$ cat src/rtl/if_sequencer_if.sv
// if_sequencer_if: fetch-control bundle between the hazard/EX logic (master) and the IF sequencer (slave).
interface if_sequencer_if;
    logic        load_use;
    logic        br_taken;
    logic [31:0] br_target;
    logic        exc_req;
    logic [4:0]  exc_code;
    logic [31:0] exc_pc;
    logic        eret;
    logic        hold_pc;
    logic        hold_if;
    logic        br;
    logic        except;
    logic [31:0] pc_branch;
    logic        flush_if;
    logic        flush_ex;
    logic [31:0] epc;
    logic [4:0]  cause;
    logic        exl;
    modport master (
        output load_use, br_taken, br_target, exc_req, exc_code, exc_pc, eret,
        input  hold_pc, hold_if, br, except, pc_branch, flush_if, flush_ex, epc, cause, exl
    );
    modport slave (
        input  load_use, br_taken, br_target, exc_req, exc_code, exc_pc, eret,
        output hold_pc, hold_if, br, except, pc_branch, flush_if, flush_ex, epc, cause, exl
    );
endinterface

$ cat src/rtl/if_sequencer.sv
// if_sequencer: IF-stage control sequencer arbitrating stall, branch, exception entry and eret; owns EPC/cause/EXL.
module if_sequencer #(
    parameter int BOOT_CYCLES  = 2,
    parameter int FLUSH_CYCLES = 2
) (
    input logic           clk,
    input logic           rst_n,
    if_sequencer_if.slave bus
);
    typedef enum logic [2:0] {BOOT, RUN, STALL, REDIRECT, EXC} state_t;
    localparam logic [2:0] BOOT_N  = 3'(BOOT_CYCLES);
    localparam logic [2:0] FLUSH_N = 3'(FLUSH_CYCLES);
    state_t     state;
    logic [2:0] cnt;
    logic       arb, flushing, flush_done, go_exc, go_br, go_eret, go_stall, go_any;
    assign arb        = state == RUN || state == STALL;
    assign flushing   = state == REDIRECT || state == EXC;
    assign flush_done = cnt >= FLUSH_N;
    // an exception may abandon a redirect in progress, but never re-enters while exl is set
    assign go_exc   = (arb || state == REDIRECT) && bus.exc_req && !bus.exl;
    assign go_br    = arb && !go_exc && bus.br_taken;
    assign go_eret  = arb && !go_exc && !bus.br_taken && bus.eret && bus.exl;
    assign go_stall = arb && !go_exc && !go_br && !go_eret && bus.load_use;
    assign go_any   = go_exc || go_br || go_eret;
    always_ff @(posedge clk) begin
        if (!rst_n) begin
            state         <= BOOT;
            cnt           <= '0;
            bus.hold_pc   <= 1'b1;
            bus.hold_if   <= 1'b1;
            bus.br        <= 1'b0;
            bus.except    <= 1'b0;
            bus.pc_branch <= '0;
            bus.flush_if  <= 1'b0;
            bus.flush_ex  <= 1'b0;
            bus.epc       <= '0;
            bus.cause     <= '0;
            bus.exl       <= 1'b0;
        end else begin
            bus.hold_pc  <= state == BOOT ? cnt < BOOT_N : go_stall;
            bus.hold_if  <= state == BOOT ? cnt < BOOT_N : go_stall;
            bus.br       <= go_br || go_eret;
            bus.except   <= go_exc;
            bus.flush_ex <= go_exc;
            bus.flush_if <= go_any || (flushing && !flush_done);
            if (go_br || go_eret)
                bus.pc_branch <= go_br ? bus.br_target : bus.epc;
            if (go_exc) begin
                bus.epc   <= bus.exc_pc;
                bus.cause <= bus.exc_code;
                bus.exl   <= 1'b1;
            end else if (go_eret)
                bus.exl <= 1'b0;
            if (go_any) begin
                state <= go_exc ? EXC : REDIRECT;
                cnt   <= 3'd1;
            end else begin
                case (state)
                    BOOT: begin
                        if (cnt >= BOOT_N) state <= RUN;
                        else cnt <= cnt + 3'd1;
                    end
                    RUN, STALL: state <= go_stall ? STALL : RUN;
                    default: begin
                        if (flush_done) state <= RUN;
                        else cnt <= cnt + 3'd1;
                    end
                endcase
            end
        end
    end
endmodule

$ cat src/flat_wrapper.sv
// flat-port wrapper written by rule: the top's interface ports become plain ports
module if_sequencer_flat 
#(
    parameter int BOOT_CYCLES  = 2,
    parameter int FLUSH_CYCLES = 2
)
  (clk, rst_n, bus_load_use, bus_br_taken, bus_br_target, bus_exc_req, bus_exc_code, bus_exc_pc, bus_eret, bus_hold_pc, bus_hold_if, bus_br, bus_except, bus_pc_branch, bus_flush_if, bus_flush_ex, bus_epc, bus_cause, bus_exl);
  if_sequencer_if bus_i ();
  input logic clk;
  input logic rst_n;
  input wire logic [$bits(bus_i.load_use)-1:0] bus_load_use;
  input wire logic [$bits(bus_i.br_taken)-1:0] bus_br_taken;
  input wire logic [$bits(bus_i.br_target)-1:0] bus_br_target;
  input wire logic [$bits(bus_i.exc_req)-1:0] bus_exc_req;
  input wire logic [$bits(bus_i.exc_code)-1:0] bus_exc_code;
  input wire logic [$bits(bus_i.exc_pc)-1:0] bus_exc_pc;
  input wire logic [$bits(bus_i.eret)-1:0] bus_eret;
  output wire logic [$bits(bus_i.hold_pc)-1:0] bus_hold_pc;
  output wire logic [$bits(bus_i.hold_if)-1:0] bus_hold_if;
  output wire logic [$bits(bus_i.br)-1:0] bus_br;
  output wire logic [$bits(bus_i.except)-1:0] bus_except;
  output wire logic [$bits(bus_i.pc_branch)-1:0] bus_pc_branch;
  output wire logic [$bits(bus_i.flush_if)-1:0] bus_flush_if;
  output wire logic [$bits(bus_i.flush_ex)-1:0] bus_flush_ex;
  output wire logic [$bits(bus_i.epc)-1:0] bus_epc;
  output wire logic [$bits(bus_i.cause)-1:0] bus_cause;
  output wire logic [$bits(bus_i.exl)-1:0] bus_exl;
  assign bus_i.load_use = bus_load_use;
  assign bus_i.br_taken = bus_br_taken;
  assign bus_i.br_target = bus_br_target;
  assign bus_i.exc_req = bus_exc_req;
  assign bus_i.exc_code = bus_exc_code;
  assign bus_i.exc_pc = bus_exc_pc;
  assign bus_i.eret = bus_eret;
  assign bus_hold_pc = bus_i.hold_pc;
  assign bus_hold_if = bus_i.hold_if;
  assign bus_br = bus_i.br;
  assign bus_except = bus_i.except;
  assign bus_pc_branch = bus_i.pc_branch;
  assign bus_flush_if = bus_i.flush_if;
  assign bus_flush_ex = bus_i.flush_ex;
  assign bus_epc = bus_i.epc;
  assign bus_cause = bus_i.cause;
  assign bus_exl = bus_i.exl;
  if_sequencer #(.BOOT_CYCLES(BOOT_CYCLES), .FLUSH_CYCLES(FLUSH_CYCLES)) u_core (.clk(clk), .rst_n(rst_n), .bus(bus_i));
endmodule
$ cat config.mk
export PLATFORM = ihp-sg13g2
export DESIGN_NAME = if_sequencer_flat
export DESIGN_NICKNAME = d
export VERILOG_FILES = /design/src/rtl/if_sequencer_if.sv /design/src/rtl/if_sequencer.sv /design/src/flat_wrapper.sv
export SDC_FILE = /design/constraint.sdc
export NUM_CORES = 1
export LEC_CHECK = 0
export BUFFER_PORTS_ARGS = -buffer_cell sg13g2_buf_2
export CAP_MARGIN = 20
export CORE_ASPECT_RATIO = 1.2
export CORE_MARGIN = 24
export CORE_UTILIZATION = 46
export DETAILED_ROUTE_END_ITERATION = 7
export GPL_ROUTABILITY_DRIVEN = 0
export GPL_TIMING_DRIVEN = 0
export PLACE_DENSITY = 0.78
export SYNTH_ARGS = -nofsm -noshare
export SYNTH_HDL_FRONTEND = slang
export SYNTH_SLANG_ARGS = --single-unit
$ cat constraint.sdc
create_clock -name clk -period 1 [get_ports clk]
set_input_delay 0.05 -clock clk [delete_from_list [all_inputs] [get_ports clk]]
set_output_delay 0.05 -clock clk [all_outputs]
set_load 0.02 [all_outputs]
$ cat ihp-sg13g2_excerpts/config.mk
# From ihp-sg13g2/config.mk (excerpt)
# A value set with ?= is a default, which the design's own settings replace.
export DONT_USE_CELLS += \
sg13g2_lgcp_1 \
sg13g2_sighold \
sg13g2_slgcp_1 \
sg13g2_dfrbp_2
export CORE_MARGIN ?= 17.5
export PLACE_DENSITY ?= 0.65
export MIN_ROUTING_LAYER    ?= Metal2
export MAX_ROUTING_LAYER    ?= Metal5
$ cat ihp-sg13g2_excerpts/tech.lef
# From ihp-sg13g2/lef/sg13g2_tech.lef (excerpt)
LAYER Metal1
  TYPE ROUTING ;
  DIRECTION HORIZONTAL ;
  PITCH 0.42 ;
  WIDTH 0.16 ;
END Metal1
LAYER Metal2
  TYPE ROUTING ;
  DIRECTION VERTICAL ;
  PITCH 0.48 ;
  WIDTH 0.20 ;
END Metal2
LAYER Metal3
  TYPE ROUTING ;
  DIRECTION HORIZONTAL ;
  PITCH 0.42 ;
  WIDTH 0.20 ;
END Metal3
LAYER Metal4
  TYPE ROUTING ;
  DIRECTION VERTICAL ;
  PITCH 0.48 ;
  WIDTH 0.20 ;
END Metal4
LAYER Metal5
  TYPE ROUTING ;
  DIRECTION HORIZONTAL ;
  PITCH 0.42 ;
  WIDTH 0.20 ;
END Metal5
# From ihp-sg13g2/lef/sg13g2_stdcell.lef (excerpt)
SITE CoreSite
  CLASS CORE ;
  SIZE 0.48 BY 3.78 ;
END CoreSite
$ cat ihp-sg13g2_excerpts/setRC.tcl
# From ihp-sg13g2/setRC.tcl (excerpt)
# kohm/um and pF/um, for estimates until the routed wires are extracted.
set_layer_rc -layer Metal2 -resistance 2.53519E-03 -capacitance 1.69121E-04
set_layer_rc -layer Metal3 -resistance 1.54329E-03 -capacitance 1.82832E-04
set_layer_rc -layer Metal4 -resistance 6.31424E-04 -capacitance 1.66454E-04
set_layer_rc -layer Metal5 -resistance 6.84051E-04 -capacitance 8.57431E-05
set_wire_rc -signal -resistance 2.07259E-03 -capacitance 1.73072E-04
set_wire_rc -clock -resistance 2.48603E-03 -capacitance 1.44812E-04
$ cat ihp-sg13g2_excerpts/cells.lib
/* Parts of the Liberty data used for synthesis and timing (excerpt, values as in the source). It
   holds, for a selection of cell families, the type with the most instances after synthesis of run
   1. It also covers part of the worst setup path after layout of run 1. Delay tables are given for
   some arcs of that path, cut to the rows and columns near its slews and loads. Where several
   tables fit an arc's edges, the slowest sets its delay; tables that set no delay on this path are
   left out. Everything else is left out. */
/* ihp-sg13g2/lib/sg13g2_stdcell_typ_1p20V_25C.lib */
library (sg13g2_stdcell_typ_1p20V_25C) {
  delay_model : table_lookup;
  capacitive_load_unit (1,pf);
  leakage_power_unit : "1pW";
  time_unit : "1ns";
  voltage_unit : "1V";
  nom_temperature : 25;
  nom_voltage : 1.2;
  operating_conditions (sg13g2_stdcell_typ_1p20V_25C) {
    process : 1;
    temperature : 25;
    voltage : 1.2;
  }
  lu_table_template (TIMING_DELAY_7x7ds1) {
    variable_1 : input_net_transition;
    variable_2 : total_output_net_capacitance;
  }
  cell (sg13g2_a21oi_1) {
    area : 9.072;
    cell_leakage_power : 114.477;
    pin (Y) {
      direction : "output";
      function : "!((A1*A2)+B1)";
      max_capacitance : 0.3;
    }
    pin (A1) {
      direction : "input";
      capacitance : 0.00301392;
    }
    pin (A2) {
      direction : "input";
      capacitance : 0.00304949;
    }
    pin (B1) {
      direction : "input";
      capacitance : 0.00287829;
    }
  }
  cell (sg13g2_buf_8) {
    area : 23.5872;
    pin (X) {
      direction : "output";
      function : "A";
      max_capacitance : 2.4;
      timing () {
        related_pin : "A";
        timing_sense : positive_unate;
        timing_type : combinational;
        cell_fall (TIMING_DELAY_7x7ds1) {
          index_1 ("0.0186, 0.0966, 0.174");
          index_2 ("0.001, 0.1872, 0.312");
          values ( \
            "0.0630408, 0.128584, 0.164302", \
            "0.100198, 0.166951, 0.202729", \
            "0.124937, 0.193854, 0.229647" \
          );
        }
      }
    }
    pin (A) {
      direction : "input";
      capacitance : 0.00856578;
    }
  }
  cell (sg13g2_dfrbpq_1) {
    area : 48.9888;
    cell_leakage_power : 510.516;
    pin (Q) {
      direction : "output";
      function : "IQ";
      max_capacitance : 0.3;
    }
    pin (CLK) {
      direction : "input";
      capacitance : 0.00276968;
    }
    pin (D) {
      direction : "input";
      capacitance : 0.00141962;
    }
    pin (RESET_B) {
      direction : "input";
      capacitance : 0.00508666;
    }
    ff (IQ,IQN) {
      clear : "RESET_B'";
      clocked_on : "CLK";
      next_state : "D";
    }
  }
  cell (sg13g2_dfrbpq_2) {
    area : 50.8032;
    pin (Q) {
      direction : "output";
      function : "IQ";
      max_capacitance : 0.6;
      timing () {
        related_pin : "CLK";
        timing_sense : non_unate;
        timing_type : rising_edge;
        cell_rise (TIMING_DELAY_7x7ds1) {
          index_1 ("0.0186, 0.0966");
          index_2 ("0.001, 0.0468");
          values ( \
            "0.167479, 0.239245", \
            "0.205028, 0.276785" \
          );
        }
      }
    }
    pin (CLK) {
      direction : "input";
      capacitance : 0.00277906;
    }
    pin (D) {
      direction : "input";
      capacitance : 0.00142328;
    }
    pin (RESET_B) {
      direction : "input";
      capacitance : 0.00513072;
    }
    ff (IQ,IQN) {
      clear : "RESET_B'";
      clocked_on : "CLK";
      next_state : "D";
    }
  }
  cell (sg13g2_mux2_1) {
    area : 18.144;
    pin (X) {
      direction : "output";
      function : "(!S*A0)+(S*A1)";
      max_capacitance : 0.3;
      timing () {
        related_pin : "S";
        timing_sense : negative_unate;
        timing_type : combinational;
        when : "(A0 * !A1)";
        cell_rise (TIMING_DELAY_7x7ds1) {
          index_1 ("0.0186, 0.0966, 0.174");
          index_2 ("0.001, 0.0234");
          values ( \
            "0.115562, 0.184804", \
            "0.148863, 0.218209", \
            "0.169573, 0.238893" \
          );
        }
      }
    }
    pin (A0) {
      direction : "input";
      capacitance : 0.00278055;
    }
    pin (A1) {
      direction : "input";
      capacitance : 0.00288461;
    }
    pin (S) {
      direction : "input";
      capacitance : 0.00505031;
    }
  }
  cell (sg13g2_nand2_1) {
    area : 7.2576;
    cell_leakage_power : 81.2456;
    pin (Y) {
      direction : "output";
      function : "!(A*B)";
      max_capacitance : 0.3;
    }
    pin (A) {
      direction : "input";
      capacitance : 0.00288593;
    }
    pin (B) {
      direction : "input";
      capacitance : 0.00297812;
    }
  }
  cell (sg13g2_nand2b_1) {
    area : 9.072;
    pin (Y) {
      direction : "output";
      function : "!(!A_N*B)";
      max_capacitance : 0.3;
      timing () {
        related_pin : "A_N";
        timing_sense : positive_unate;
        timing_type : combinational;
        cell_rise (TIMING_DELAY_7x7ds1) {
          index_1 ("0.0186, 0.0966");
          index_2 ("0.001, 0.0234");
          values ( \
            "0.0520899, 0.117563", \
            "0.0854411, 0.151485" \
          );
        }
      }
    }
    pin (A_N) {
      direction : "input";
      capacitance : 0.00224218;
    }
    pin (B) {
      direction : "input";
      capacitance : 0.00302537;
    }
  }
  cell (sg13g2_nor2_1) {
    area : 7.2576;
    cell_leakage_power : 82.9235;
    pin (Y) {
      direction : "output";
      function : "!(A+B)";
      max_capacitance : 0.3;
    }
    pin (A) {
      direction : "input";
      capacitance : 0.00304068;
    }
    pin (B) {
      direction : "input";
      capacitance : 0.00291906;
    }
  }
  cell (sg13g2_nor3_2) {
    area : 16.3296;
    pin (Y) {
      direction : "output";
      function : "!(A+B+C)";
      max_capacitance : 0.6;
      timing () {
        related_pin : "B";
        timing_sense : negative_unate;
        timing_type : combinational;
        cell_rise (TIMING_DELAY_7x7ds1) {
          index_1 ("0.0186, 0.0966");
          index_2 ("0.001, 0.0468");
          values ( \
            "0.0646975, 0.269395", \
            "0.0892436, 0.298488" \
          );
        }
      }
    }
    pin (A) {
      direction : "input";
      capacitance : 0.00575969;
    }
    pin (B) {
      direction : "input";
      capacitance : 0.0057518;
    }
    pin (C) {
      direction : "input";
      capacitance : 0.00557185;
    }
  }
}
* The excerpt's cells in the synthesized netlist of run 1 *
instances and area
  library cell      count  area of all instances (µm²)
  dfrbpq_1          80     3919.1
  nand2_1           77     558.8
  nor2_1            75     544.3
  a21oi_1           42     381.0
  mux2_1            33     598.8
  buf_8             4      94.3
  nand2b_1          3      27.2
  nor3_2            1      16.3
  other types (17)  83     756.6
  total             398    6896.5

* Worst setup path after layout of run 1, arc by arc *
Loads are pin plus wire capacitance. Wire resistance can move a delay away from a plain table lookup.

start of the path
  kind = flip-flop to flip-flop
  launch clock arrival = 0.3294 ns

arcs
  library cell  timing arc  edges         input wire delay (ns)  slew at the input (ns)  fanout  load capacitance (pF)  cell delay (ns)  output arrival (ns)
  dfrbpq_2      CLK -> Q    rise -> rise  0.0000                 0.0348                  2       0.0105                 0.1901           0.5195
  nand2b_1      A_N -> Y    rise -> rise  0.0001                 0.0356                  2       0.0111                 0.0888           0.6084
  buf_2         A -> X      rise -> rise  0.0001                 0.0593                  1       0.0120                 0.0925           0.7010
  nand2_2       B -> Y      rise -> fall  0.0002                 0.0365                  4       0.0408                 0.1276           0.8287
  buf_8         A -> X      fall -> fall  0.0010                 0.1360                  2       0.0323                 0.1241           0.9538
  buf_16        A -> X      fall -> fall  0.0006                 0.0312                  8       0.0592                 0.0792           1.0336
  mux2_1        S -> X      fall -> rise  0.0014                 0.0267                  1       0.0124                 0.1541           1.1891
  nor2_2        A -> Y      rise -> fall  0.0002                 0.0665                  1       0.0129                 0.0587           1.2479
  nor3_2        B -> Y      fall -> rise  0.0002                 0.0387                  1       0.0070                 0.0980           1.3462

end of the path
  arrival time = 1.3463 ns
  data required time = 1.1959 ns
  path slack = -0.1504 ns

==> run_results.csv, run 1 <==
group,metric,value,unit
timing,post-route-min-period,1.15,ns
power_and_ir_drop,finalPower,13100,uW
synthesis,yosysSeqAreaShare,0.568,
drt,totalWireLength,23800,um
synthesis,synth_area_leaders,"dfrbpq_1, mux2_1, nand2_1, nor2_1, a21oi_1",
power_and_ir_drop,leakage,0.270,uW
critical_path,cp.required,1.20,ns
timing,drv_fanout,1,
power_and_ir_drop,irDropWorstVdd,24.9,mV
layout,stdcell_count,753,
critical_path,critPathArrivalTime,1.35,ns
global_routing,grt_pass1_vias,4023,
cts,path_clk_slew,0.03,ns
critical_path,rr_startpoint,"u_core.bus.exl$_SDFFE_PN0P_",
die,tap_cells,0,
global_routing,grt_pass1_wl,31100,um
drt,wl_per_cell,31.6,um
die,coreArea,14300,sq um
drt,via_count,4185,
job,cap_violations,0,
outcome,violations,"max-fanout violations, negative setup slack",
synthesis,avgSynthCellArea,17.3,sq um
cts,clockBufferDepth,2,
die,io_pins,151,
cts,h-tree-depth,4,
drt,drtPass1Iterations,5,
cts,cts_sinks,80,
synthesis,synth-compound-area-share,0.0671,
timing,slew_headroom,0.885,
die,initial_utilization,0.482,
synthesis,yosys.area.top_type,"dfrbpq_1",
die,rows,34,
global_routing,grt_max_degree,17,
global_routing,antenna_found_initial,0,
power_and_ir_drop,powerDensity,1050,nW/um^2
outcome,status,"finished, violations left",
cts,tritoncts,"done",
cts,insertion_delay,0.33,ns
synthesis,synth_top_area_share,0.568,
layout,layout-drive-gt1-share,0.501,
drt,dr_wl_metal4,1480,um
synthesis,yosys.area_share.simple,0.224,
drt,wl_metal3,8580,um
synthesis,synth_cells,398,
timing,grt_setup_unrepaired,"yes",
die,die_w,160,um
die,die_height,182,um
timing,fmax,869,MHz
cts,numCtsBuffers,17,
drt,drtIter0Drc,270,
layout,nets,830,
global_routing,grt-ovfl-total,0,
timing,tightest_slew,0.289,ns
critical_path,crit_path_end_kind,"register",
die,die_area,29100,sq um
synthesis,synthXorXnorAreaFrac,0.00421,
drt,ant_nets,0,
synthesis,synth_seq_cells,80,
timing,hold_viol,0,
timing,finClkSkew,0.00318,ns
synthesis,synth_mux_area_frac,0.0868,
global_routing,grt_util_all_layers,0.0973,
synthesis,synth_comb_area_leader,"simple AND/OR/NAND/NOR gates",
hold_path,hp-start,"bus_br_target[8]",
layout,syn2layout_area_growth,80.7,%
timing,maxSlewViolCount,0,
place,dpl.hpwl,15000,um
critical_path,rrSetupSlack,-0.15,ns
critical_path,reg2reg_to,"u_core.bus.pc_branch[10]$_SDFFE_PN0P_",
drt,drc,0,
hold_path,hold_depth,4,
timing,post-route-period-util,1.15,
timing,setup_ws,-0.150,ns
place,dpl.cell_count,652,
critical_path,startpoint_type,"register",
synthesis,synth_flop_cell,"dfrbpq_1",
critical_path,reg2reg_depth,8,
cts,cts-root-buf,"buf_4",
timing,setup_violations,78,
timing,hold_slack,0.0239,ns
drt,drt-metal2-wl,13700,um
synthesis,synth.cell_area,6900,sq um
hold_path,hp-class,"in -> reg",
critical_path,critical_path_class,"reg -> reg",
place,io_buffers,150,
hold_path,min_to,"u_core.bus.pc_branch[8]$_SDFFE_PN0P_",
synthesis,yosys_warnings,1,
critical_path,worstPathMaxFanout,8,
drt,vias_per_cell,5.56,
layout,antennaDiodeCount,0,
layout,fill_cells,386,
synthesis,yosys.cell_types.count,25,
-- sequential cells by signal, summed over array words and instances, names as in the netlist --
name                  cells
u_core.bus.flush_if       1
u_core.cnt                3
u_core.bus.cause          5
u_core.bus.except         1
u_core.bus.hold_if        1
u_core.bus.pc_branch     32
u_core.bus.br             1
u_core.bus.epc           32
u_core.bus.exl            1
u_core.state              3
-- worst max-delay path by stage --
stage	startpoint	to
6_report	u_core.bus.exl$_SDFFE_PN0P_	u_core.bus.pc_branch[10]$_SDFFE_PN0P_
5_1_grt	u_core.state[1]$_SDFFE_PN0P_	u_core.bus.pc_branch[24]$_SDFFE_PN0P_
4_1_cts	u_core.state[1]$_SDFFE_PN0P_	u_core.bus.pc_branch[23]$_SDFFE_PN0P_
3_5_place_dp	u_core.bus.exl$_SDFFE_PN0P_	u_core.bus.epc[26]$_SDFFE_PN0P_
3_3_place_gp	u_core.bus.exl$_SDFFE_PN0P_	u_core.bus.epc[25]$_SDFFE_PN0P_
2_1_floorplan	u_core.state[0]$_SDFFE_PN0P_	u_core.bus.pc_branch[10]$_SDFFE_PN0P_
-- where the power goes --
group | internal [uW] | total (uW) | switching (uW)
Clock | 1200 | 2020 | 818
Sequential | 5290 | 5600 | 304
Combinational | 2940 | 5460 | 2520
Total | 9430 | 13100 | 3650
-- cells in the mapped netlist (2+ instances only) --
cell,instances
a21oi_1,42
buf_1,16
buf_2,5
buf_4,4
buf_8,4
dfrbpq_1,80
inv_1,4
mux2_1,33
nand2_1,77
nand2b_1,3
nand3_1,2
nor2_1,75
nor3_1,32
nor4_1,2
o21ai_1,6
or2_1,3
xnor2_1,2
-- kinds of logic after synthesis --
family | after synthesis
AND/OR/NAND/NOR | 199
buffers and inverters | 33
other | 1
multiplexers | 33
XOR/XNOR | 2
AO/OA/AOI/OAI | 50
flip-flops | 80
-- final cells by class --
class	instances	area, sq um	area share
buffer	28	670	0.0537
tie	80	581	0.0466
clock buffer	17	392	0.0314
sequential	80	3920	0.315
inverter	4	50.8	0.00408
timing repair buffer	260	3540	0.284
multi-input combinational	284	3310	0.266
-- through the flow --
step,util,setup slack [ns],instance area [sq um],TNS (ns)
final,0.871,-0.150,12500,-6.05
after global routing,0.871,-0.192,12500,-9.33
after CTS,0.808,-0.0815,11600,-2.80
after detailed placement,0.630,-0.534,9010,-21.54
after global placement,0.617,-0.139,8830,-8.36
after floorplan,-,0.00991,7470,0
-- placed cells by master (no fill, tap or decap), drive strengths merged --
cell / instances
or2: 4
nand2: 78
dfrbpq: 80
a21oi: 43
nor2: 75
tiehi: 80
inv: 4
and2: 1
xnor2: 2
nand3: 2
dlygate4sd3: 57
nor2b: 1
o21ai: 6
buf: 248
mux2: 33
nor4: 2
a21o: 1
nor3: 33
nand2b: 3
-- per-layer routing --
metal	part of all wire	global-route usage	up-vias
Metal1	-	-	2015
Metal2	0.58	0.273	1964
Metal3	0.36	0.133	201
Metal4	0.062	0	5
Metal5	0.0018	0	-
-- critical path, stage by stage, from the launching register on --
cell      delay (ns)
dfrbpq_2        0.19
nand2b_1        0.09
buf_2           0.09
nand2_2         0.13
buf_8           0.12
buf_16          0.08
mux2_1          0.15
nor2_2          0.06
nor3_2          0.10
-- what timing repair did --
action,CTS,global route
gates resized for setup,163,121
hold endpoints to repair,56,3
setup endpoints to repair,79,79
setup buffers,20,10
hold buffers,54,3
pin swaps,31,59
Power figures use the tool's default switching activity.
==> inputs of run 2 (changes only) <==
Settings changed: MAX_ROUTING_LAYER set to Metal4.
==> run 2 against run 1 <==
Compared with the run above: the flow still finishes with violations (max-fanout violations, negative setup slack); cell area barely moved; via count decreased by 0.17%; fmax down 0.41%; clock power barely moved; sequential share of layout area is essentially flat; die area unchanged; clock skew increased by 0.0013 ns; first-iteration DRC count is 4.1% lower; utilization hardly changed; highest routed layer is now Metal4.
==> run_results.csv, run 2 (synthesis results as in run 1) <==
group,metric,value,unit
hold_path,hp-start,"bus_br_target[2]",
power_and_ir_drop,leakage,0.268,uW
global_routing,grt_max_degree,17,
global_routing,grt_pass1_vias,4054,
critical_path,reg2reg_depth,8,
die,rows,34,
die,die_area,29100,sq um
layout,regArea,3920,sq um
critical_path,critPathArrivalTime,1.35,ns
layout,layout_common_cells,"buf_2, tiehi, dfrbpq_1",
layout,stdcell_count,753,
timing,fmax,866,MHz
place,io_buffers,150,
hold_path,min_to,"u_core.bus.pc_branch[2]$_SDFFE_PN0P_",
drt,drc,0,
critical_path,cp_cell_sequence,"nand2b_1 -> buf_2 -> nand2_2 -> buf_8 -> buf_16 -> mux2_1 -> nor2_2 -> nor3_2",
drt,totalWireLength,23900,um
die,initial_utilization,0.482,
cts,path_clk_slew,0.04,ns
drt,via_count,4178,
timing,tightest_slew,0.291,ns
timing,finClkSkew,0.00452,ns
critical_path,rrSetupSlack,-0.16,ns
cts,insertion_delay,0.33,ns
critical_path,worstPathMaxFanout,8,
timing,tns,-5.93,ns
layout,largestRegisters,"u_core.bus.epc x32, u_core.bus.pc_branch x32, u_core.bus.cause x5",
cts,cts_sinks,80,
layout,layout-drive-gt1-share,0.501,
critical_path,startpoint_type,"register",
critical_path,cp_slowest_stage_delay,0.19,ns
layout,syn2layout_area_growth,80.8,%
drt,drtIter0Drc,259,
die,tap_cells,0,
die,die_height,182,um
outcome,violations,"max-fanout violations, negative setup slack",
timing,post-route-period-util,1.16,
place,dpl.hpwl,15000,um
power_and_ir_drop,powerDensity,1050,nW/um^2
critical_path,crit_path_top_delay_cell,"dfrbpq_2",
timing,drv_fanout,1,
critical_path,path_depth,8,
global_routing,grt_pass1_wl,31200,um
critical_path,cp_num_buf_inv,3,
cts,tritoncts,"done",
job,cap_violations,0,
timing,slew_headroom,0.884,
layout,final_common_cell,"buf_2",
timing,post-route-min-period,1.16,ns
cts,numCtsBuffers,17,
critical_path,rr_startpoint,"u_core.bus.exl$_SDFFE_PN0P_",
drt,ant_nets,0,
outcome,status,"finished, violations left",
drt,wl_per_cell,31.8,um
layout,nets,830,
critical_path,reg2reg_to,"u_core.bus.pc_branch[10]$_SDFFE_PN0P_",
place,placed_area,9010,sq um
critical_path,cp.required,1.20,ns
critical_path,crit_path_end_kind,"register",
layout,fill_cells,400,
layout,fin_area,12500,sq um
cts,cts-root-buf,"buf_4",
place,dpl.cell_count,652,
place,post-place-ws,-0.534,ns
global_routing,grt-ovfl-total,0,
hold_path,hold_depth,4,
cts,clockBufferDepth,2,
critical_path,critical_path_class,"reg -> reg",
hold_path,hp-class,"in -> reg",
global_routing,grt_util_all_layers,0.135,
timing,grt_setup_unrepaired,"yes",
die,io_pins,151,
timing,setup_ws,-0.155,ns
timing,setup_violations,78,
layout,antennaDiodeCount,0,
global_routing,antenna_found_initial,0,
critical_path,cp_top_family,"simple AND/OR/NAND/NOR gates",
drt,drtPass1Iterations,4,
die,die_w,160,um
cts,h-tree-depth,4,
timing,hold_viol,0,
die,coreArea,14300,sq um
timing,maxSlewViolCount,0,
drt,vias_per_cell,5.55,
layout,multi_input_area,3310,sq um
power_and_ir_drop,irDropWorstVdd,25.0,mV
-- run 2: changes by cell type in the layout (fill, tap and decap cells not counted), sizes merged --
cell,delta
buf,+1
dlygate4sd3,-1
-- run 2: where the power goes --
group / total, uW / switching [uW] / internal (uW)
registers: 5590 / 300 / 5290
logic: 5490 / 2550 / 2940
clock network: 2030 / 821 / 1210
-- run 2: worst max-delay path by stage --
| stage | from | end | slack (ns) |
|---|---|---|---|
| 2_1_floorplan | u_core.state[0]$_SDFFE_PN0P_ | u_core.bus.pc_branch[10]$_SDFFE_PN0P_ | 0.01 |
| 5_1_grt | u_core.state[0]$_SDFFE_PN0P_ | u_core.bus.pc_branch[24]$_SDFFE_PN0P_ | -0.19 |
| 3_5_place_dp | u_core.bus.exl$_SDFFE_PN0P_ | u_core.bus.epc[26]$_SDFFE_PN0P_ | -0.53 |
| 6_report | u_core.bus.exl$_SDFFE_PN0P_ | u_core.bus.pc_branch[10]$_SDFFE_PN0P_ | -0.16 |
| 3_3_place_gp | u_core.bus.exl$_SDFFE_PN0P_ | u_core.bus.epc[25]$_SDFFE_PN0P_ | -0.14 |
| 4_1_cts | u_core.state[1]$_SDFFE_PN0P_ | u_core.bus.pc_branch[23]$_SDFFE_PN0P_ | -0.08 |
-- run 2: worst min-delay path, delay by kind of cell --
family	cells	cell delay, ns
AND/OR/NAND/NOR	2	0.09
buffers and inverters	1	0.06
multiplexers	1	0.12
-- run 2: cell type report --
| cell class | count | share of cell area |
|---|---|---|
| multi-input combinational | 284 | 0.266 |
| inverter | 4 | 0.00408 |
| buffer | 28 | 0.0555 |
| timing repair buffer | 260 | 0.282 |
| clock buffer | 17 | 0.0314 |
| sequential | 80 | 0.315 |
| tie | 80 | 0.0466 |
-- run 2: what timing repair did --
action,CTS,global route
resized for setup,163,121
hold buffers,54,2
endpoints found under the hold margin,56,2
gates cloned,0,0
endpoints found under the setup margin,79,79
setup buffers,20,11
pin swaps,31,61
-- run 2: per-stage QoR --
| step | hold WS [ns] | total power (uW) | util |
|---|---|---|---|
| floorplan | 0.137 | 7380 | - |
| global placement | 0.221 | 8350 | 0.617 |
| detailed placement | 0.222 | 8560 | 0.630 |
| CTS | 0.00139 | 12000 | 0.808 |
| global route | 0.00624 | 13600 | 0.871 |
| finish | 0.0225 | 13100 | 0.871 |
-- run 2: per-layer routing --
metal	wire length [um]	share of wire	GRT usage	vias up
Metal5	0	0	-	-
Metal4	1340	0.056	0	0
Metal3	8670	0.36	0.133	206
Metal2	13900	0.58	0.273	1960
Metal1	-	-	-	2012
==> inputs of run 3 (changes only) <==
Settings changed: ABC_AREA set to 1, CORE_ASPECT_RATIO 1.2 to 1.4.
==> run 3 against run 2 <==
Compared with the run above: clock power grew 82%; largest power group is now combinational cells; routed wire length grew 2.7%; synthesized area grew 1.8%; clock skew grew 0.00077 ns; cell count grew 9.3%; the flow still finishes with violations (max-fanout violations, negative setup slack); sequential power grew 7.0%; die area grew 1.7%; worst setup slack lost 0.24 ns; via count grew 9.8%; non-clock buffer count grew 13.
==> run_results.csv, run 3 <==
group,metric,value,unit
outcome,status,"finished, violations left",
outcome,violations,"max-fanout violations, negative setup slack",
timing,drv_fanout,1,
timing,finClkSkew,0.00529,ns
synthesis,yosysMostFrequentCell,"dfrbpq_1",
synthesis,avgSynthCellArea,15.8,sq um
layout,nets,885,
critical_path,critPathArrivalTime,1.56,ns
cts,path_clk_slew,0.03,ns
critical_path,crit_path_end_kind,"register",
critical_path,startpoint_type,"register",
timing,setup_ws,-0.391,ns
place,dpl.hpwl,16100,um
die,initial_utilization,0.469,
drt,drtIter0Drc,483,
drt,wl_per_cell,29.9,um
layout,layout-drive-gt1-share,0.324,
timing,grt_setup_unrepaired,"yes",
synthesis,yosys_warnings,1,
timing,setup_violations,78,
synthesis,yosysSeqAreaShare,0.558,
die,die_w,152,um
die,io_pins,151,
cts,tritoncts,"done",
cts,cts-root-buf,"buf_8",
synthesis,synth_area_leaders,"dfrbpq_1, a21oi_1, o21ai_1, nor2b_1, nand2_1",
power_and_ir_drop,leakage,0.307,uW
place,io_buffers,149,
global_routing,grt_pass1_vias,4294,
synthesis,yosys.area.top_type,"dfrbpq_1",
global_routing,antenna_found_initial,0,
place,placed_area,9180,sq um
layout,final_common_cell,"buf_2",
timing,post-route-period-util,1.39,
global_routing,grt_util_all_layers,0.143,
cts,numCtsBuffers,17,
timing,maxSlewViolCount,0,
timing,hold_viol,0,
global_routing,grt_pass1_wl,33000,um
drt,vias_per_cell,5.57,
die,rows,38,
drt,ant_nets,0,
cts,h-tree-depth,4,
synthesis,synth_seq_cells,80,
layout,fill_cells,476,
synthesis,synth_flop_cell,"dfrbpq_1",
power_and_ir_drop,irDropWorstVdd,17.4,mV
layout,fin_area,12500,sq um
drt,drtPass1Iterations,5,
global_routing,grt_max_degree,17,
global_routing,grt-ovfl-total,0,
die,tap_cells,0,
layout,largestRegisters,"u_core.bus.epc x32, u_core.bus.pc_branch x32, u_core.bus.cause x5",
synthesis,synth_cells,445,
job,cap_violations,0,
critical_path,cp.required,1.17,ns
cts,insertion_delay,0.30,ns
hold_path,hp-class,"in -> reg",
critical_path,worstPathMaxFanout,8,
layout,final_util,0.834,
timing,post-route-min-period,1.39,ns
drt,totalWireLength,24600,um
die,die_height,194,um
cts,cts_sinks,80,
critical_path,critical_path_class,"reg -> reg",
cts,clockBufferDepth,2,
drt,via_count,4587,
die,die_area,29600,sq um
timing,slew_headroom,0.905,
power_and_ir_drop,powerDensity,1280,nW/um^2
drt,drc,0,
synthesis,synth_common_cells,"dfrbpq_1, a21oi_1, o21ai_1, inv_1, nand2_1",
synthesis,yosys.cell_types.count,22,
timing,tightest_slew,0.239,ns
timing,fmax,719,MHz
layout,antennaDiodeCount,0,
synthesis,synth_top_area_share,0.558,
layout,syn2layout_area_growth,77.8,%
die,coreArea,15000,sq um
layout,layout_common_cells,"buf_2, tiehi, dfrbpq_1",
synthesis,synth.cell_area,7020,sq um
[run 3: cell count changes after synthesis, sizes merged, moves of 5 or more]
cell / previous run / this run
nand3: 2 / 8
nor3: 33 / 4
mux2: 33 / 0
o21ai: 6 / 69
buf: 29 / 34
nand2: 78 / 43
nor2b: 1 / 36
inv: 4 / 49
a21oi: 43 / 74
nor2: 75 / 43
[run 3: cell families (layout without fill, tap and decap cells)]
family,Yosys count,after routing,synth area share
flip-flops,80,80,0.558
other,1,80,0.00103
buffers and inverters,83,382,0.0951
AND/OR/NAND/NOR,137,137,0.159
AO/OA/AOI/OAI,144,144,0.187
[run 3: worst paths after layout]
check / start / end / slack (ns) / cells past startpoint
hold reg to reg: u_core.cnt[2]$_SDFFE_PP0P_ / u_core.cnt[2]$_SDFFE_PP0P_ / 0.28 / 1
hold / removal: bus_br_target[14] / u_core.bus.pc_branch[14]$_SDFFE_PN0P_ / 0.02 / 4
setup reg to reg: u_core.state[1]$_SDFFE_PN0P_ / u_core.bus.pc_branch[16]$_SDFFE_PN0P_ / -0.39 / 12
setup / recovery: u_core.state[1]$_SDFFE_PN0P_ / u_core.bus.pc_branch[16]$_SDFFE_PN0P_ / -0.39 / 12
[run 3: critical path, stage by stage, from the launching register on]
cell and delay, ns:
dfrbpq_2 0.19, nand2_1 0.05, nand2_2 0.08, nor2_2 0.08
nand2_2 0.07, a221oi_1 0.18, buf_2 0.16, buf_8 0.09
buf_8 0.07, buf_16 0.07, buf_16 0.07, o21ai_1 0.07
nor2b_1 0.09
[run 3: per-stage QoR]
| stage | setup TNS [ns] | power [uW] | setup slack [ns] | std cells | hold WS [ns] |
|---|---|---|---|---|---|
| global route | -23.80 | 16600 | -0.476 | 823 | 0.00515 |
| finish | -19.27 | 16000 | -0.391 | 823 | 0.0197 |
| global placement | -17.56 | 9650 | -0.312 | 673 | 0.257 |
| floorplan | -2.95 | 8370 | -0.0914 | 524 | 0.190 |
| detailed placement | -40.26 | 9960 | -0.826 | 703 | 0.239 |
| CTS | -13.78 | 15300 | -0.324 | 798 | 0.00107 |
[run 3: where the power goes]
group	internal (uW)	total, uW	switching (uW)
registers	5640	5980	340
clock network	2560	3690	1130
logic	3380	6360	2980
total	11600	16000	4440
[run 3: final cells by class]
| class | instances | area [sq um] | share of cell area |
|---|---|---|---|
| multi-input combinational | 281 | 2560 | 0.205 |
| buffer | 33 | 822 | 0.0658 |
| clock buffer | 32 | 858 | 0.0687 |
| inverter | 49 | 272 | 0.0218 |
| tie | 80 | 581 | 0.0465 |
| sequential | 80 | 3930 | 0.314 |
| timing repair buffer | 268 | 3460 | 0.277 |
[run 3: layer usage]
metal	global-route usage	vias up	wire length (um)	share of wire
Metal4	0.00757	0	1700	0.069
Metal5	-	-	0	0
Metal2	0.290	2173	13800	0.56
Metal1	-	2182	-	-
Metal3	0.134	232	9060	0.37
[run 3: repair_timing]
| item | 4_1_cts | 5_1_grt |
|---|---|---|
| setup buffers | 20 | 26 |
| endpoints found under the setup margin | 78 | 80 |
| hold buffers | 43 | 3 |
| endpoints found under the hold margin | 42 | 3 |
| resized for setup | 139 | 32 |
| pin swaps | 17 | 19 |
